## config.mk

```make
export PLATFORM = ihp-sg13g2
export DESIGN_NAME = spu_issue_scoreboard
export DESIGN_NICKNAME = d
export VERILOG_FILES = /design/src/rtl/spu_sched_pkg.sv /design/src/rtl/spu_wb_slot_shifter.sv /design/src/rtl/spu_issue_scoreboard.sv
export SDC_FILE = /design/constraint.sdc
export NUM_CORES = 1
export LEC_CHECK = 0
export ABC_AREA = 1
export BUFFER_PORTS_ARGS = -buffer_cell sg13g2_buf_2
export CORE_ASPECT_RATIO = 1.4
export CORE_MARGIN = 35
export CORE_UTILIZATION = 49
export DETAILED_ROUTE_END_ITERATION = 16
export GPL_ROUTABILITY_DRIVEN = 0
export PLACE_DENSITY = 0.67
export SLEW_MARGIN = 20
export SYNTH_ARGS = -nofsm -noshare
export SYNTH_HDL_FRONTEND = slang
export SYNTH_SLANG_ARGS = --single-unit
```

## constraint.sdc

```tcl
create_clock -name clk -period 4.8 [get_ports clk]
set_input_delay 0.96 -clock clk [delete_from_list [all_inputs] [get_ports clk]]
set_output_delay 0.96 -clock clk [all_outputs]
set_load 0.01 [all_outputs]
```

## src/rtl/spu_sched_pkg.sv

```systemverilog
// spu_sched_pkg: shared constants and the write-back slot type
// for the SPU issue scoreboard and its slot shifter.
package spu_sched_pkg;

  localparam int NUM_REGS   = 128;
  localparam int REG_IDX_W  = 7;
  localparam int MAX_LAT    = 8;
  localparam int LAT_W      = 4;
  localparam int SLOT_IDX_W = $clog2(MAX_LAT);

  // issue_src_used bit positions
  localparam int SRC_RA = 0;
  localparam int SRC_RB = 1;
  localparam int SRC_RC = 2;

  typedef struct packed {
    logic                 valid;
    logic [REG_IDX_W-1:0] rt;
  } wb_slot_t;

endpackage

```

## src/rtl/spu_wb_slot_shifter.sv

```systemverilog
// spu_wb_slot_shifter: write-back slot array; slot[0] is this cycle's write.
// Ports: clk, reset, flush, loadEn/loadIdx/loadRt (post-shift load), slots (all).
module spu_wb_slot_shifter
  import spu_sched_pkg::*;
(
  input  logic                  clk,
  input  logic                  reset,
  input  logic                  flush,
  input  logic                  loadEn,
  input  logic [SLOT_IDX_W-1:0] loadIdx,
  input  logic [REG_IDX_W-1:0]  loadRt,
  output wb_slot_t              slots [MAX_LAT]
);

  always_ff @(posedge clk) begin
    if (reset || flush) begin
      for (int i = 0; i < MAX_LAT; i++)
        slots[i] <= '0;
    end else begin
      for (int i = 0; i < MAX_LAT - 1; i++)
        slots[i] <= slots[i+1];
      slots[MAX_LAT-1] <= '0;
      // load wins over the shift; port hazard keeps the target empty
      if (loadEn)
        slots[loadIdx] <= '{valid: 1'b1, rt: loadRt};
    end
  end

endmodule

```

## src/rtl/spu_issue_scoreboard.sv

```systemverilog
// spu_issue_scoreboard: single-issue RAW/WAW/write-port hazard scheduler.
// Ports: issue_* (decoder in), issue_ready, stall_raw/stall_wb/lat_err,
// flush, wb_valid/wb_rt (regfile write), pending_cnt.
// Option: define SPU_SCOREBOARD_BYPASS_EN to forward from slot[0].
module spu_issue_scoreboard
  import spu_sched_pkg::*;
(
  input  logic                 clk,
  input  logic                 reset,
  input  logic                 issue_valid,
  output logic                 issue_ready,
  input  logic [REG_IDX_W-1:0] issue_rt,
  input  logic                 issue_rt_we,
  input  logic [REG_IDX_W-1:0] issue_ra,
  input  logic [REG_IDX_W-1:0] issue_rb,
  input  logic [REG_IDX_W-1:0] issue_rc,
  input  logic [2:0]           issue_src_used,
  input  logic [LAT_W-1:0]     issue_lat,
  input  logic                 flush,
  output logic                 wb_valid,
  output logic [REG_IDX_W-1:0] wb_rt,
  output logic                 stall_raw,
  output logic                 stall_wb,
  output logic                 lat_err,
  output logic [LAT_W-1:0]     pending_cnt
);

`ifdef SPU_SCOREBOARD_BYPASS_EN
  // slot[0] value is forwarded, so it cannot cause a RAW stall
  localparam int RAW_FIRST = 1;
`else
  localparam int RAW_FIRST = 0;
`endif

  wb_slot_t             slots [MAX_LAT];
  logic [REG_IDX_W-1:0] srcs  [3];
  logic                 rawHit;
  logic                 wawHit;
  logic                 portHit;
  logic                 latBad;
  logic                 accept;
  logic                 loadEn;
  logic [SLOT_IDX_W-1:0] loadIdx;

  assign srcs[SRC_RA] = issue_ra;
  assign srcs[SRC_RB] = issue_rb;
  assign srcs[SRC_RC] = issue_rc;

  always_comb begin
    rawHit = 1'b0;
    for (int i = RAW_FIRST; i < MAX_LAT; i++)
      for (int j = 0; j < 3; j++)
        if (slots[i].valid && issue_src_used[j] &&
            srcs[j] == slots[i].rt)
          rawHit = 1'b1;
  end

  always_comb begin
    wawHit = 1'b0;
    for (int i = 0; i < MAX_LAT; i++)
      if (issue_rt_we && slots[i].valid &&
          issue_rt == slots[i].rt)
        wawHit = 1'b1;
  end

  // pre-shift slot[lat] becomes the post-shift target slot[lat-1]
  always_comb begin
    portHit = 1'b0;
    if (issue_rt_we && issue_lat < LAT_W'(MAX_LAT))
      portHit = slots[SLOT_IDX_W'(issue_lat)].valid;
  end

  assign latBad = (issue_lat == '0) ||
                  (issue_lat > LAT_W'(MAX_LAT));

  assign lat_err     = issue_valid & latBad;
  assign stall_raw   = issue_valid & rawHit;
  assign stall_wb    = issue_valid & (wawHit | portHit);
  assign issue_ready = ~stall_raw & ~stall_wb &
                       ~lat_err & ~flush;

  assign accept  = issue_valid & issue_ready & ~flush;
  assign loadEn  = accept & issue_rt_we;
  assign loadIdx = SLOT_IDX_W'(issue_lat - 1'b1);

  spu_wb_slot_shifter uShifter (
    .clk     (clk),
    .reset   (reset),
    .flush   (flush),
    .loadEn  (loadEn),
    .loadIdx (loadIdx),
    .loadRt  (issue_rt),
    .slots   (slots)
  );

  assign wb_valid = slots[0].valid;
  assign wb_rt    = slots[0].rt;

  always_ff @(posedge clk) begin
    if (reset || flush) begin
      pending_cnt <= '0;
    end else begin
      case ({loadEn, wb_valid})
        2'b10:   pending_cnt <= pending_cnt + 1'b1;
        2'b01:   pending_cnt <= pending_cnt - 1'b1;
        default: pending_cnt <= pending_cnt;
      endcase
    end
  end

endmodule
```

==> impl_metrics.env, run 1 <==
export IMPL_drive_gt1_frac=0.122
export IMPL_dr_wl_metal3_um=16400
export IMPL_path_clk_slew_ns=0.03
export IMPL_avgSynthCellArea_um2=11.8
export IMPL_period_minus_slack_ns=3.23
export IMPL_clk_latency_ns=0.30
export IMPL_clock_sinks=68
export IMPL_layout_cells_non_filler=1234
export IMPL_postCtsHoldBufs=0
export IMPL_cts_root_buf="buf_8"
export IMPL_yosysUniqueCellTypes=30
export IMPL_cts_buffers=17
export IMPL_synthXorXnorAreaFrac=0.0983
export IMPL_drt_total_wl_um=37200
export IMPL_critPathBufInv=4
export IMPL_required_ns=3.84
export IMPL_hold_path_cell_count=1
export IMPL_p_leak_nw=821
export IMPL_reg2reg_setup_slack_ns=2.46
export IMPL_min_to="pending_cnt[2]$_SDFFE_PP0P_"
export IMPL_final_nets=1264
export IMPL_first_pass_iters=5
export IMPL_cts_resized=0
export IMPL_finalSetupTns_ns=0
export IMPL_synth_seq_cells=68
export IMPL_cp_max_fo=8
export IMPL_drt_vias_per_instance=6.20
export IMPL_grt_use_total=0.0881
export IMPL_synth_comb_area_leader="simple AND/OR/NAND/NOR gates"
export IMPL_path_common_cell="nand2_1"
export IMPL_maxSlewViolCount=0
export IMPL_crit_family="simple AND/OR/NAND/NOR gates"
export IMPL_cts_path_max_buffers=2
export IMPL_synth_compound_area_frac=0.114
export IMPL_metal2_length_um=16700
export IMPL_period_share=0.672
export IMPL_post_route_util=0.522
export IMPL_yosysWarnings=1
export IMPL_placed_cells=1205
export IMPL_worst_slack_ns=1.57
export IMPL_synthToLayoutAreaGrowth_pct=3.04
export IMPL_hold_viol_final=0
export IMPL_grt_pass1_vias=6761
export IMPL_num_vias=7656
export IMPL_syn_inst=1128
export IMPL_cp_cell_sequence="buf_2 -> buf_1 -> buf_1 -> nand2_1 -> nand3_1 -> nor2_1 -> nand2_1 -> nand2_1 -> nor2_2 -> nand3_1 -> nand2_2 -> nand2_2 -> nor2_1 -> buf_2"
export IMPL_status="complete, but fails checks"
export IMPL_antenna_found_initial=0
export IMPL_finClkSkew_ns=0.00975
export IMPL_ir_worst_vdd_mv=5.05
export IMPL_post_place_ws_ns=1.51
export IMPL_rsz0062_at_grt="no"
export IMPL_yosys_area_share_simple=0.351
export IMPL_slew_headroom=0.843
export IMPL_r2r_start="uShifter.slots[63]$_SDFF_PP0_"
export IMPL_topRoutingLayerUsed="Metal5"
export IMPL_grt_overflow_total=0
export IMPL_cts_setup_buffers=0
export IMPL_fp_dieArea_um2=55400
export IMPL_grt_max_degree=17
export IMPL_fmax_mhz=310
export IMPL_power_density_nw_per_um2=121
export IMPL_mostFrequentLayoutCells="nor2_1 (263), nand2_1 (253), xnor2_1 (85), a21oi_1 (84), o21ai_1 (69)"
export IMPL_wl_metal4_um=4000
export IMPL_arrival_ns=2.27
export IMPL_layout_commonest_cell="nor2_1"
export IMPL_pin_count=56
export IMPL_drv_fanout=1
export IMPL_ys_seq_area_frac=0.251
export IMPL_grt_first_pass_wirelength_um=53400
export IMPL_cts_tree="built"
export IMPL_crit_slowest_cell="buf_1"
export IMPL_holdCritPathClass="flop to flop"
export IMPL_die_w_um=209
export IMPL_setup_violations=0
export IMPL_drc=0
export IMPL_rr_worst_depth=18
export IMPL_wire_per_inst_um=30.2
export IMPL_slowest_delay_ns=0.24
export IMPL_drtAntennaViolNets=0
export IMPL_start_util=0.507
export IMPL_start_kind="primary input"
export IMPL_maxCapViolCount=0
export IMPL_tightest_slew_ns=0.393
export IMPL_hpwl_um=29600
export IMPL_drt_initial_drc_count=590
export IMPL_coreArea_um2=26200
export IMPL_taps=0
export IMPL_synth_area_um2=13300
export IMPL_endpoint_kind="output pin"
export IMPL_timing_rr_end="uShifter.slots[59]$_SDFF_PP0_"
export IMPL_rows=50
export IMPL_numPortBuffers=55
export IMPL_antenna_diode_count=0
export IMPL_synthMuxAreaShare=0
export IMPL_htreeDepth=4
export IMPL_worst_setup_path_type="primary input to output pin"
export IMPL_violations="fanout limit"
export IMPL_hold_start="pending_cnt[2]$_SDFFE_PP0P_"
export IMPL_dieHeight_um=265
## power breakdown
group	switching, W	internal (W)
sequential	0.00000291	0.000770
combinational	0.000108	0.0000507
clock	0.000215	0.000505
## area by class of cell
| type | instances | area (µm²) |
|---|---|---|
| Timing Repair Buffer | 99 | 818 |
| Sequential cell | 68 | 3330 |
| Multi-Input combinational cell | 865 | 7490 |
| Fill cell | 1667 | 12500 |
| Inverter | 105 | 749 |
| Clock buffer | 17 | 749 |
| Clock inverter | 12 | 65.3 |
| Tie cell | 68 | 494 |
## sequential cells by signal (all words and copies together), names as in the netlist
register	count
pending_cnt	4
uShifter.slots	64
## Yosys cell counts
cell	instances	area (µm²)
a22oi_1	10	108
a21oi_1	84	762
nand2_2	11	120
nand4_1	3	32.7
buf_4	17	247
nor2_1	263	1910
nand3_1	43	390
nand3b_1	1	12.7
inv_8	3	54.4
a21oi_2	1	14.5
nand2b_1	4	36.3
nor3_2	1	16.3
inv_1	53	288
xnor2_1	85	1230
nor2b_1	7	63.5
o21ai_1	69	626
buf_2	11	99.8
nand2_1	253	1840
xor2_1	5	72.6
inv_4	14	152
tiehi	1	7.26
and2_1	1	9.07
dfrbpq_1	68	3330
nor2_2	14	152
nor3_1	9	81.6
buf_1	15	109
buf_8	38	896
nor4_1	1	10.9
inv_2	35	254
buf_16	8	363
## cell families after synthesis
| family | Yosys count |
|---|---|
| AOI/OAI and AO/OA | 164 |
| xor gates and xnor gates | 90 |
| buffers and inverters | 194 |
| DFF | 68 |
| other | 1 |
| and+or+nand+nor | 611 |
## routing by layer
layer | global-route usage | vias to the layer above
Metal5 | 0 | -
Metal4 | 0.00623 | 12
Metal3 | 0.137 | 497
Metal2 | 0.219 | 3486
Metal1 | - | 3661
## per-stage QoR
step	area [µm²]	power, W	hold WS, ns
after floorplan	13800	0.000916	0.319
after global placement	12900	0.000935	0.305
after detailed placement	12900	0.000935	0.321
after CTS	13700	0.00166	0.330
after global routing	13700	0.00170	0.349
final	13700	0.00165	0.329
## worst max path at each step
stage                            from                       endpoint  slack, ns  cells past startpoint
final                     issue_rt[0]                    issue_ready       1.57                     14
after floorplan           issue_rt[3]                    issue_ready       2.15                     12
after global placement    issue_rc[1]  uShifter.slots[58]$_SDFF_PP0_       1.55                     20
after CTS                 issue_rb[2]                    issue_ready       1.58                     15
after global routing      issue_rt[4]                    issue_ready       1.44                     16
after detailed placement  issue_rb[2]  uShifter.slots[59]$_SDFF_PP0_       1.51                     20
(Power assumes the default switching activity.)
==> run 2, diff against run 1 <==
clock period = 3.4 ns   (was 4.8 ns; I/O delays follow)
==> impl_metrics.env, run 2 (synthesis gave the netlist of run 1 again) <==
export IMPL_clk_latency_ns=0.30
export IMPL_status="complete, but fails checks"
export IMPL_crit_path_start="issue_rt[2]"
export IMPL_tightest_slew_ns=0.378
export IMPL_cts_buffers=17
export IMPL_hpwl_um=29400
export IMPL_fin_area_um2=13800
export IMPL_antenna_diode_count=0
export IMPL_coreArea_um2=26200
export IMPL_period_minus_slack_ns=2.60
export IMPL_endpoint_kind="output pin"
export IMPL_cts_resized=0
export IMPL_dieHeight_um=265
export IMPL_synthToLayoutAreaGrowth_pct=3.51
export IMPL_num_vias=7424
export IMPL_numPortBuffers=55
export IMPL_cts_setup_buffers=0
export IMPL_use_metal4=0.0114
export IMPL_start_util=0.507
export IMPL_final_nets=1272
export IMPL_clock_sinks=68
export IMPL_grt_pass1_vias=6758
export IMPL_maxCapViolCount=0
export IMPL_pwr_share_seq=0.467
export IMPL_grt_use_metal2=0.214
export IMPL_grt_use_total=0.0874
export IMPL_slew_headroom=0.849
export IMPL_path_clk_slew_ns=0.03
export IMPL_start_kind="primary input"
export IMPL_cts_root_buf="buf_8"
export IMPL_rows=50
export IMPL_required_ns=2.72
export IMPL_htreeDepth=4
export IMPL_drtAntennaViolNets=0
export IMPL_maxSlewViolCount=0
export IMPL_worst_slack_ns=0.799
export IMPL_hold_start="pending_cnt[2]$_SDFFE_PP0P_"
export IMPL_grt_busiest_layer="Metal2"
export IMPL_finClkSkew_ns=0.0112
export IMPL_fp_dieArea_um2=55400
export IMPL_worst_setup_path_type="primary input to output pin"
export IMPL_holdCritPathClass="flop to flop"
export IMPL_hold_viol_final=0
export IMPL_drc=0
export IMPL_grt_overflow_total=0
export IMPL_r2r_start="uShifter.slots[35]$_SDFF_PP0_"
export IMPL_drv_fanout=1
export IMPL_p_leak_nw=811
export IMPL_finalSetupTns_ns=0
export IMPL_antenna_found_initial=0
export IMPL_grt_max_degree=17
export IMPL_grt_util_metal3=0.135
export IMPL_period_share=0.765
export IMPL_reg_largest_list="uShifter.slots: 64 flops, pending_cnt: 4 flops"
export IMPL_first_pass_iters=5
export IMPL_largest_reg_flops=64
export IMPL_wire_per_inst_um=29.6
export IMPL_switching_share=0.198
export IMPL_clockPowerShare=0.437
export IMPL_power_density_nw_per_um2=170
export IMPL_ir_worst_vdd_mv=4.78
export IMPL_fmax_mhz=384
export IMPL_pin_count=56
export IMPL_drt_initial_drc_count=548
export IMPL_layout_commonest_cell="nor2_1"
export IMPL_mostFrequentLayoutCells="nor2_1 (263), nand2_1 (253), xnor2_1 (85), a21oi_1 (84), o21ai_1 (69)"
export IMPL_combPwrFrac=0.096
export IMPL_drt_total_wl_um=36800
export IMPL_rsz0062_at_grt="no"
export IMPL_place_area_um2=12900
export IMPL_arrival_ns=1.92
export IMPL_post_place_ws_ns=0.619
export IMPL_grt_first_pass_wirelength_um=53300
export IMPL_cts_path_max_buffers=2
export IMPL_violations="fanout limit"
export IMPL_top_register="uShifter.slots"
export IMPL_postCtsHoldBufs=0
export IMPL_power_w=0.00234
export IMPL_cp_max_fo=8
export IMPL_taps=0
export IMPL_drive_gt1_frac=0.123
export IMPL_cts_tree="built"
export IMPL_setup_violations=0
export IMPL_p_int_w=0.00187
export IMPL_die_w_um=209
export IMPL_p_sw_w=0.000462
export IMPL_drt_vias_per_instance=5.98
-- run 2: changes by cell type in the layout (fill, tap and decap cells not counted), sizes merged --
cell / delta
buf: +8
-- run 2: cell type report --
class,instances,area [µm²]
Tie cell,68,494
Fill cell,1691,12500
Sequential cell,68,3330
Clock buffer,17,749
Inverter,105,749
Timing Repair Buffer,107,880
Clock inverter,12,65.3
Multi-Input combinational cell,865,7490
-- run 2: path summary, 6_finish.rpt --
| path | end | slack (ns) | depth (start not counted) |
|---|---|---|---|
| hold / removal | pending_cnt[2]$_SDFFE_PP0P_ | 0.31 | 1 |
| setup / recovery | issue_ready | 0.80 | 13 |
| setup reg to reg | uShifter.slots[61]$_SDFF_PP0_ | 1.27 | 17 |
| hold reg to reg | pending_cnt[2]$_SDFFE_PP0P_ | 0.31 | 1 |
-- run 2: stage by stage --
| step | util | std cells | hold slack [ns] |
|---|---|---|---|
| finish | 0.525 | 1242 | 0.315 |
| global route | 0.525 | 1242 | 0.344 |
| CTS | 0.525 | 1242 | 0.323 |
| detailed placement | 0.494 | 1213 | 0.315 |
| global placement | 0.494 | 1213 | 0.310 |
| floorplan | - | 1195 | 0.319 |
-- run 2: metal layers --
layer   routed length [µm]  vias up  part of all wire
Metal1                   -     3679                 -
Metal2               16700     3312              0.45
Metal3               16200      423              0.44
Metal4                3780       10              0.10
Metal5                 101        -            0.0027
-- run 2: worst max-delay path: stages --
cell	delay [ns]
buf_2	0.09
buf_1	0.28
xnor2_1	0.16
nand2_1	0.07
nor2_1	0.11
nand2_1	0.11
nand2_1	0.06
nor2_2	0.04
nand3_1	0.07
nand2_2	0.06
nand2_2	0.04
nor2_1	0.04
buf_2	0.08
-- run 2: power by group through the flow --
stage	Sequential (W)	Combinational, W	Clock [W]
after floorplan	0.00110	0.000195	0
after global placement	0.00110	0.000218	0
after detailed placement	0.00110	0.000220	0
after CTS	0.00109	0.000221	0.00103
after global routing	0.00109	0.000247	0.00106
final	0.00109	0.000225	0.00102
